### src/rtl/imem_loader.sv
// Boot loader / access controller for the 256x8 instruction memory.
// Latency: one cycle per accepted byte; CPU released the cycle after FIN.
// Backpressure: rx_ready high only in LEN/LOAD/CHECK; bytes offered in IDLE/FIN wait.
//
// Ports:
//   clock, reset          system clock, synchronous active-high reset
//   start                 one-cycle load request (honoured only in IDLE)
//   rx_valid/rx_data      framed byte stream: length, payload, XOR checksum
//   rx_ready              loader can take a byte this cycle
//   cpu_pc                CPU fetch address, routed to memory when not busy
//   mem_addr/mem_w_data/mem_w_en   instruction memory port
//   cpu_reset             CPU/fetch reset (also read-zero reset of the memory)
//   busy, done, load_err  status: session active, success pulse, sticky error
//   bytes_loaded          payload bytes written in the current or last session
module imem_loader #(
  parameter bit BOOT_HOLD = 1'b1
) (
  input  logic       clock,
  input  logic       reset,
  input  logic       start,
  input  logic       rx_valid,
  input  logic [7:0] rx_data,
  output logic       rx_ready,
  input  logic [7:0] cpu_pc,
  output logic [7:0] mem_addr,
  output logic [7:0] mem_w_data,
  output logic       mem_w_en,
  output logic       cpu_reset,
  output logic       busy,
  output logic       done,
  output logic       load_err,
  output logic [8:0] bytes_loaded
);

  typedef enum logic [2:0] {
    S_IDLE,
    S_LEN,
    S_LOAD,
    S_CHECK,
    S_FIN
  } state_t;

  state_t     state;
  logic [7:0] ptr;
  logic [8:0] remaining;   // 9 bits so a length byte of 0x00 can stand for 256
  logic [7:0] acc;
  logic       hold;
  logic       xfer;

  assign xfer = rx_valid & rx_ready;

  always_ff @(posedge clock) begin
    if (reset) begin
      state        <= S_IDLE;
      ptr          <= 8'd0;
      remaining    <= 9'd0;
      acc          <= 8'd0;
      bytes_loaded <= 9'd0;
      load_err     <= 1'b0;
      done         <= 1'b0;
      hold         <= BOOT_HOLD;
    end else begin
      done <= 1'b0;
      case (state)
        S_IDLE: begin
          if (start) begin
            state        <= S_LEN;
            hold         <= 1'b1;
            load_err     <= 1'b0;
            bytes_loaded <= 9'd0;
            acc          <= 8'd0;
          end
        end
        S_LEN: begin
          if (xfer) begin
            remaining <= (rx_data == 8'd0) ? 9'd256 : {1'b0, rx_data};
            ptr       <= 8'd0;
            acc       <= rx_data;   // checksum covers the length byte too
            state     <= S_LOAD;
          end
        end
        S_LOAD: begin
          if (xfer) begin
            ptr          <= ptr + 8'd1;
            remaining    <= remaining - 9'd1;
            acc          <= acc ^ rx_data;
            bytes_loaded <= bytes_loaded + 9'd1;
            if (remaining == 9'd1) begin
              state <= S_CHECK;
            end
          end
        end
        S_CHECK: begin
          if (xfer) begin
            if (rx_data == acc) begin
              state <= S_FIN;
              done  <= 1'b1;        // registered so it is high for the FIN cycle only
            end else begin
              load_err <= 1'b1;     // hold stays set: a bad image never runs
              state    <= S_IDLE;
            end
          end
        end
        S_FIN: begin
          hold  <= 1'b0;
          state <= S_IDLE;
        end
        default: state <= S_IDLE;
      endcase
    end
  end

  assign busy       = (state != S_IDLE);
  assign rx_ready   = (state == S_LEN) || (state == S_LOAD) || (state == S_CHECK);
  assign cpu_reset  = reset | hold | busy;
  assign mem_addr   = busy ? ptr : cpu_pc;
  assign mem_w_en   = (state == S_LOAD) && rx_valid;
  assign mem_w_data = (state == S_LOAD) ? rx_data : 8'd0;

endmodule

### config.mk
export PLATFORM = asap7
export DESIGN_NAME = imem_loader
export DESIGN_NICKNAME = d
export VERILOG_FILES = /design/src/rtl/imem_loader.sv
export SDC_FILE = /design/constraint.sdc
export NUM_CORES = 1
export LEC_CHECK = 0
export BUFFER_PORTS_ARGS = -buffer_cell BUFx4_ASAP7_75t_R
export CAP_MARGIN = 0
export CELL_PAD_IN_SITES_DETAIL_PLACEMENT = 1
export CELL_PAD_IN_SITES_GLOBAL_PLACEMENT = 2
export CORE_MARGIN = 1
export CORE_UTILIZATION = 38
export CORNER = BC
export CTS_CLUSTER_DIAMETER = 25
export CTS_CLUSTER_SIZE = 40
export DETAILED_ROUTE_END_ITERATION = 8
export HOLD_SLACK_MARGIN = 8.0
export PLACE_DENSITY = 0.95
export SYNTH_ARGS = -nofsm -noshare
export SYNTH_HDL_FRONTEND = slang
export SYNTH_SLANG_ARGS = --single-unit
### constraint.sdc
# times in ps, capacitances in fF
create_clock -name clock -period 430 [get_ports clock]
set_input_delay 0 -clock clock [delete_from_list [all_inputs] [get_ports clock]]
set_output_delay 0 -clock clock [all_outputs]
set_load 2 [all_outputs]
==> results_dict.tcl, run 1 <==
set metrics [dict create \
    status "finished, final reports clean" \
    via_count 3080 \
    drt_iter0_markers 79 \
    finalSetupViolations 0 \
    place_congestion 0.527 \
    crit_fanout 22 \
    clk_pin_slew_ps 30 \
    startpoint_type "register" \
    num-fill-cells 706 \
    clock_path_buffers 2 \
    fp-row-count 36 \
    core_area_um2 96.6 \
    critPathKind "reg2reg" \
    wl_per_cell_um 1.96 \
    overflow 0 \
    end_kind "register" \
    postRouteAntennaNets 0 \
    min_period_ps 263 \
    grt_max_degree 34 \
    clkLatencyLatePin_ps 41 \
    drv_cap 0 \
    synthAdderAreaFrac 0 \
    syn_area_um2 38.0 \
    htreeDepth 2 \
    yosysTopAreaCellShare 0.307 \
    synth-compound-area-share 0.247 \
    power_per_cell_area_nw_per_um2 14000 \
    slew_viol_final 0 \
    dpl.hpwl_um 635 \
    yosysTopAreaCell "DFFHQNx1" \
    nNetsFinal 402 \
    syn_nets 344 \
    design.die.area_um2 144 \
    totalWireLength_um 890 \
    syn_inst 324 \
    drive_above_1_share 0.355 \
    hold_ws_ps 8.81 \
    ir_worst_vdd_mv 3.15 \
    fin_crit_sh 0.612 \
    cp_data_required_time_ps 466 \
    synthDistinctLibCells 38 \
    cts.repair.resized 0 \
    ys_ff_latch 40 \
    ios 51 \
    antenna_cells 0 \
    cts_setup_buffers 0 \
    areaGrowthSynthToFinish_pct 20.3 \
    fmax_mhz 3800 \
    rsz0062_at_grt "false" \
    avgSynthCellArea_um2 0.117 \
    worstPathArrival_ps 299 \
    yosysSeqAreaShare 0.307 \
    hold_viol_final 0 \
    grt.total_usage 0.0755 \
    setup_tns_ps 0 \
    start_util 0.394 \
    drt_first_pass_iters 3 \
    hp-class "in2reg" \
    grt_pass1_wl_mm 1.47 \
    synth_comb_area_leader "simple AND/OR/NAND/NOR gates" \
    yosysWarnings 1 \
    synth_xor_area_frac 0.0472 \
    synth_area_leaders "DFFHQNx1 (31%), AND3x1 (7.6%), AO21x1 (7.6%)" \
    viasPerCell 6.77 \
    clock_sinks 40 \
    cts_tree "built" \
    die_h_um 12.0 \
    cts-root-buf "BUFx2" \
    die_x_um 12.0 \
    drc 0 \
    synthSimpleGateAreaFrac 0.306 \
    port_buffers 50 \
    worst-slew-pin-transition_ps 152 \
    cts_made_buffers 5 \
    skew_ps 3.57 \
    max-slew-margin-rel 0.524 \
    first_global_vias 3126 \
    p_leak_nw 29.5 \
]
-- worst paths after layout --
check	start	endpoint	slack [ps]	cells past startpoint
hold reg to reg	load_err	load_err	46	2
setup / recovery	state[1]	state[0]	167	5
setup reg to reg	state[1]	state[0]	167	5
hold / removal	reset	ptr[7]	9	4
-- cells in the mapped netlist --
master     n
DFFHQNx1  40
INVx1     36
AND3x1    33
AO21x1    33
OR3x1     21
AND2x2    18
NOR2x1    16
AO32x1    15
OAI21x1   13
BUFx2     11
OA21x2    11
NAND2x1   10
XNOR2x2    9
BUFx3      8
OR4x1      8
AOI21x1    7
OA211x2    6
OR5x1      4
AND2x4     2
AND4x1     2
INVx2      2
NAND2x2    2
NOR3x1     2
AND3x2     1
AND5x1     1
AO22x1     1
AOI211x1   1
AOI22x1    1
BUFx4f     1
BUFx6f     1
INVx3      1
NOR2x2     1
OAI22x1    1
OR2x2      1
OR3x2      1
OR4x2      1
XNOR2x1    1
XOR2x1     1
-- report_power, final --
group / switching (mW) / leakage [nW] / internal [mW]
logic: 0.180 / 22.5 / 0.178
clock network: 0.0524 / 0.435 / 0.0249
registers: 0.0317 / 6.54 / 0.175
total: 0.265 / 29.5 / 0.377
-- cells by family after synthesis --
group                     after synthesis
AOI/OAI and AO/OA                      89
xor gates and xnor gates               11
buffers and inverters                  60
DFF                                    40
and+or+nand+nor                       124
-- through the flow --
step                       util  power [mW]  area, µm²  std cells  setup slack (ps)
after floorplan               -       0.509       38.0        324               245
after global placement    0.450       0.560       43.4        425               173
after detailed placement  0.450       0.566       43.4        425               166
after CTS                 0.473       0.644       45.7        455               169
after global routing      0.473       0.665       45.7        455               158
final                     0.473       0.642       45.7        455               167
-- layout by cell type, fill, tap and decap left out, drive strengths merged --
cell	count
AND2	20
AND3	34
AND4	2
AND5	1
AO21	33
AO22	1
AO32	15
AOI21	7
AOI211	1
AOI22	1
BUF	78
DFFHQN	40
INV	41
NAND2	12
NOR2	17
NOR3	2
OA21	11
OA211	6
OAI21	13
OAI22	1
OR2	1
OR3	22
OR4	9
OR5	4
XNOR2	10
XOR2	1
-- flip-flops by register name, summed over array words and instances, names as in the netlist --
signal and count:
acc 8, done 1, ptr 8, remaining 9
state 3, load_err 1, hold 1, bytes_loaded 9
-- metal layers --
metal,track usage,vias up,routed length (µm)
M4,0.0242,15,56
M7,0,-,0
M6,0,0,0
M2,0.174,1707,386
M5,0.0126,0,13
M1,-,1247,-
M3,0.155,111,434
-- cell type report --
cell class / instances / area (µm²) / share of cell area
clock buffers: 6 / 0.481 / 0.0105
clock inverters: 2 / 0.175 / 0.00383
inverters: 39 / 1.76 / 0.0386
multi-input cells: 224 / 22.8 / 0.499
flip-flops and latches: 40 / 11.7 / 0.255
well taps: 72 / 2.10 / 0.0459
repair buffers: 72 / 6.71 / 0.147
-- critical path, stage by stage (launching register included) --
cell      delay, ps
DFFHQNx1         75
INVx1            57
NAND2x2          61
AO21x1           26
AND3x1           19
OA21x2           16
-- timing repair --
item | in CTS | in global routing
hold buffers | 22 | 0
hold endpoints to repair | 31 | 0
setup endpoints to repair | 0 | 0
(Power assumes the default switching activity.)
==> run 2, diff against run 1 <==
CORE_UTILIZATION = 32   (was 38)
PLACE_DENSITY = 0.88   (was 0.95)
clock period = 238 ps   (was 430 ps; I/O delays follow)
==> results_dict.tcl, run 2 (same netlist as run 1, synthesis figures left out) <==
set metrics [dict create \
    crit_fanout 11 \
    cts.repair.resized 0 \
    wl_m4_um 70 \
    reg2reg_to "ptr[7]" \
    finalSetupViolations 0 \
    seq_area_um2 11.7 \
    viasPerCell 6.47 \
    cts_made_buffers 5 \
    fmax_mhz 4620 \
    drc 0 \
    fin_crit_sh 0.910 \
    end_kind "output pin" \
    multi_input_area_um2 22.8 \
    status "finished, final reports clean" \
    cts-root-buf "BUFx4" \
    place_congestion 0.517 \
    internal_power_mw 0.726 \
    cp_data_required_time_ps 238 \
    critPathKind "reg2out" \
    areaGrowthSynthToFinish_pct 23.7 \
    pwr-share-clk 0.135 \
    fp-row-count 40 \
    worst-slew-pin-transition_ps 64.1 \
    power_per_cell_area_nw_per_um2 25500 \
    cp-startpoint "state[0]" \
    clock_path_buffers 2 \
    finalNonFillerCells 473 \
    wl_per_cell_um 1.89 \
    ios 51 \
    path_delay_family "buffers and inverters" \
    slew_viol_final 0 \
    cp_num_buf_inv 3 \
    hold_viol_final 0 \
    r2r-start "state[0]" \
    grt.total_usage 0.0674 \
    fin_util 0.401 \
    die_x_um 12.9 \
    routed.top_layer "M5" \
    cp_cell_sequence "BUFx3 -> NAND2x2 -> OR3x1 -> INVx3 -> BUFx4" \
    fin_area_um2 47.0 \
    grt_pass1_wl_mm 1.48 \
    m3_length_um 428 \
    totalWireLength_um 894 \
    design.die.area_um2 166 \
    skew_ps 2.68 \
    dpl.hpwl_um 650 \
    ir_worst_vdd_mv 10.4 \
    core_area_um2 117 \
    num-fill-cells 772 \
    min_period_ps 216 \
    p_sw_mw 0.473 \
    whs_path_depth 4 \
    drv_cap 0 \
    overflow 0 \
    nNetsFinal 412 \
    worstPathArrival_ps 216 \
    clk_pin_slew_ps 18 \
    grt_max_degree 28 \
    clock_sinks 40 \
    combPwrFrac 0.570 \
    r2r_cells 7 \
    layout_common_cells "BUFx4 (55), DFFHQNx1 (40), INVx1 (36), AND3x1 (33), AO21x1 (33)" \
    slowest_stage "OR3x1" \
    switching_share 0.394 \
    cp-endpoint "mem_w_en" \
    post-place-cells 442 \
    port_buffers 50 \
    drt_first_pass_iters 3 \
    p_seq_frac 0.295 \
    regToRegSetupSlack_ps 40 \
    drive_above_1_share 0.372 \
    startpoint_type "register" \
    cp.depth 5 \
    setup_tns_ps 0 \
    m2Wirelength_um 383 \
    cts_tree "built" \
    antenna_cells 0 \
    max-slew-margin-rel 0.800 \
    reg_top3 "bytes_loaded (9), remaining (9)" \
    start_util 0.324 \
    htreeDepth 2 \
    layout_commonest_cell "BUFx4" \
    postRouteAntennaNets 0 \
    die_h_um 12.9 \
    postPlaceCellArea_um2 44.5 \
    rsz0062_at_grt "false" \
    clkLatencyLatePin_ps 42 \
    p_leak_nw 30.9 \
    via_count 3061 \
    hp-class "in2reg" \
    first_global_vias 3127 \
    max_stage_delay_ps 45 \
    drt_iter0_markers 52 \
]
[run 2: metal layers]
| layer | up-vias | global-route usage |
|---|---|---|
| M6 | 0 | 0 |
| M1 | 1269 | - |
| M4 | 14 | 0.0207 |
| M2 | 1664 | 0.156 |
| M7 | - | 0 |
| M3 | 114 | 0.138 |
| M5 | 0 | 0.0129 |
[run 2: tightest hold or removal path: cells and delay by family]
family	cells	cell delay, ps
buffers and inverters	2	32
AOI/OAI and AO/OA	1	17
and+or+nand+nor	1	13
[run 2: worst min path at each step]
stage              from            to  slack (ps)
4_1_cts        rx_valid  remaining[2]           8
5_1_grt        rx_valid  remaining[2]           9
3_3_place_gp      reset        ptr[7]          24
3_5_place_dp      reset        ptr[5]          25
2_1_floorplan     reset          done           4
6_report       rx_valid  remaining[2]           9
[run 2: repair_timing]
action	4_1_cts	5_1_grt
setup buffers	0	0
endpoints found under the hold margin	31	0
hold buffers	23	0
[run 2: layout make-up]
class / instances / share of cell area
well taps: 80 / 0.0496
clock buffers: 7 / 0.0158
repair buffers: 82 / 0.162
clock inverters: 1 / 0.00155
inverters: 39 / 0.0375
multi-input cells: 224 / 0.485
flip-flops and latches: 40 / 0.248
[run 2: through the flow]
step	total power, mW	setup WS [ps]	hold WS (ps)
floorplan	0.920	53.0	4.05
global placement	1.03	44.0	23.5
detailed placement	1.04	41.1	24.6
CTS	1.20	20.8	8.41
global route	1.24	12.0	9.08
finish	1.20	21.5	9.38
[run 2: power groups by stage]
stage	Combinational [mW]	Clock, mW	Sequential (mW)
after global placement	0.670	0	0.363
final	0.684	0.162	0.354
after CTS	0.686	0.164	0.354
after floorplan	0.561	0	0.359
after global routing	0.715	0.170	0.357
after detailed placement	0.675	0	0.364
==> run 3, diff against run 2 <==
clock period = 178 ps   (was 238 ps; I/O delays follow)
==> results_dict.tcl, run 3 (same netlist as run 1, synthesis figures left out) <==
set metrics [dict create \
    design.die.area_um2 166 \
    grtUsagem2 0.162 \
    rsz0062_at_grt "true" \
    end_kind "output pin" \
    design_power_total_mw 1.80 \
    skew_ps 2.43 \
    grt_max_degree 28 \
    reg_top3 "bytes_loaded (9), remaining (9)" \
    worstPathArrival_ps 182 \
    port_buffers 50 \
    fin_crit_sh 1.02 \
    fmax_mhz 5480 \
    nNetsFinal 451 \
    startpoint_type "register" \
    clkLatencyLatePin_ps 42 \
    finalNonFillerCells 511 \
    post-place-cells 469 \
    drv_cap 0 \
    first_global_vias 3286 \
    clock_sinks 40 \
    status "finished, violations left" \
    place_congestion 0.556 \
    die_x_um 12.9 \
    cts_made_buffers 5 \
    layout_common_cells "BUFx4 (44), DFFHQNx1 (40), INVx1 (35), AO21x1 (33)" \
    p_leak_nw 37.4 \
    cts-root-buf "BUFx4" \
    htreeDepth 2 \
    min_period_ps 182 \
    postRouteAntennaNets 0 \
    die_h_um 12.9 \
    grt.busiest_layer "M2" \
    overflow 0 \
    drive_above_1_share 0.434 \
    drt_iter0_markers 59 \
    layout_commonest_cell "BUFx4" \
    areaGrowthSynthToFinish_pct 35.8 \
    fp-row-count 40 \
    ios 51 \
    dpl.hpwl_um 680 \
    antenna_cells 0 \
    fin_area_um2 51.6 \
    ir_worst_vdd_mv 11.3 \
    grt_pass1_wl_mm 1.58 \
    max-slew-margin-rel 0.846 \
    grt.total_usage 0.0716 \
    worst-slew-pin-transition_ps 49.2 \
    core_area_um2 117 \
    start_util 0.324 \
    clk_pin_slew_ps 18 \
    viasPerCell 6.60 \
    hold_viol_final 0 \
    slew_viol_final 0 \
    finalSetupViolations 18 \
    power_per_cell_area_nw_per_um2 34800 \
    wl_per_cell_um 1.90 \
    fin_ws_ps -4.39 \
    drt_first_pass_iters 4 \
    crit_fanout 6 \
    totalWireLength_um 971 \
    clock_path_buffers 2 \
    via_count 3372 \
    grtUsagem4 0.0221 \
    critPathKind "reg2out" \
    cts_tree "built" \
    hp-class "in2reg" \
    drc 0 \
    grt_use_m3 0.151 \
    cp_data_required_time_ps 178 \
    violations "setup timing" \
    hold_ws_ps 8.49 \
    postPlaceCellArea_um2 47.3 \
    dp_slack_ps 0.234 \
]
run 3: cell types whose count changed in the layout (fill, tap and decap cells not counted), sizes merged:
cell  previous run  this run
BUF             89       128
INV             40        39
run 3: cell type report:
type / instances / area, µm²
clock buffer: 7 / 0.744
fill: 810 / 65.6
inverter: 39 / 1.78
multi-input combinational: 224 / 23.1
sequential: 40 / 11.7
tap: 80 / 2.33
timing repair buffer: 121 / 12.0
run 3: power by group:
group          switching, mW  leakage (nW)  internal (mW)  total (mW)
clock network          0.113         0.554         0.0947       0.208
registers             0.0396          6.54          0.423       0.462
logic                  0.526          30.3          0.601        1.13
run 3: repair_timing:
action | 4_1_cts | 5_1_grt
pin swaps | 2 | 5
hold buffers | 22 | 1
setup endpoints to repair | 19 | 41
cloned | 1 | 1
setup buffers | 7 | 4
hold endpoints to repair | 30 | 1
gates resized for setup | 13 | 15
run 3: layer usage:
| layer | vias to the layer above | routed length [µm] |
|---|---|---|
| M2 | 1857 | 398 |
| M6 | 0 | 0 |
| M1 | 1347 | - |
| M3 | 151 | 473 |
| M4 | 17 | 82 |
| M5 | 0 | 15 |
| M7 | - | 0 |
run 3: final timing paths:
path,startpoint,endpoint,slack [ps],depth (start not counted)
max,state[0],mem_addr[2],-4,6
min,reset,bytes_loaded[6],8,5
max reg2reg,state[2],ptr[7],-4,9
min reg2reg,load_err,load_err,45,2
run 3: worst max-delay path: stages, from the launching register on:
cell and delay (ps):
DFFHQNx1 42, BUFx6f 17, AND3x4 21, BUFx6f 15, AND2x2 14, AO21x1 16, BUFx4f 14
run 3: metrics by stage:
step | utilization | TNS (ps)
2_1_floorplan | - | -0.800
3_3_place_gp | 0.403 | 0
3_5_place_dp | 0.403 | 0
4_1_cts | 0.432 | -46.2
5_1_grt | 0.440 | -126
6_report | 0.440 | -39.8
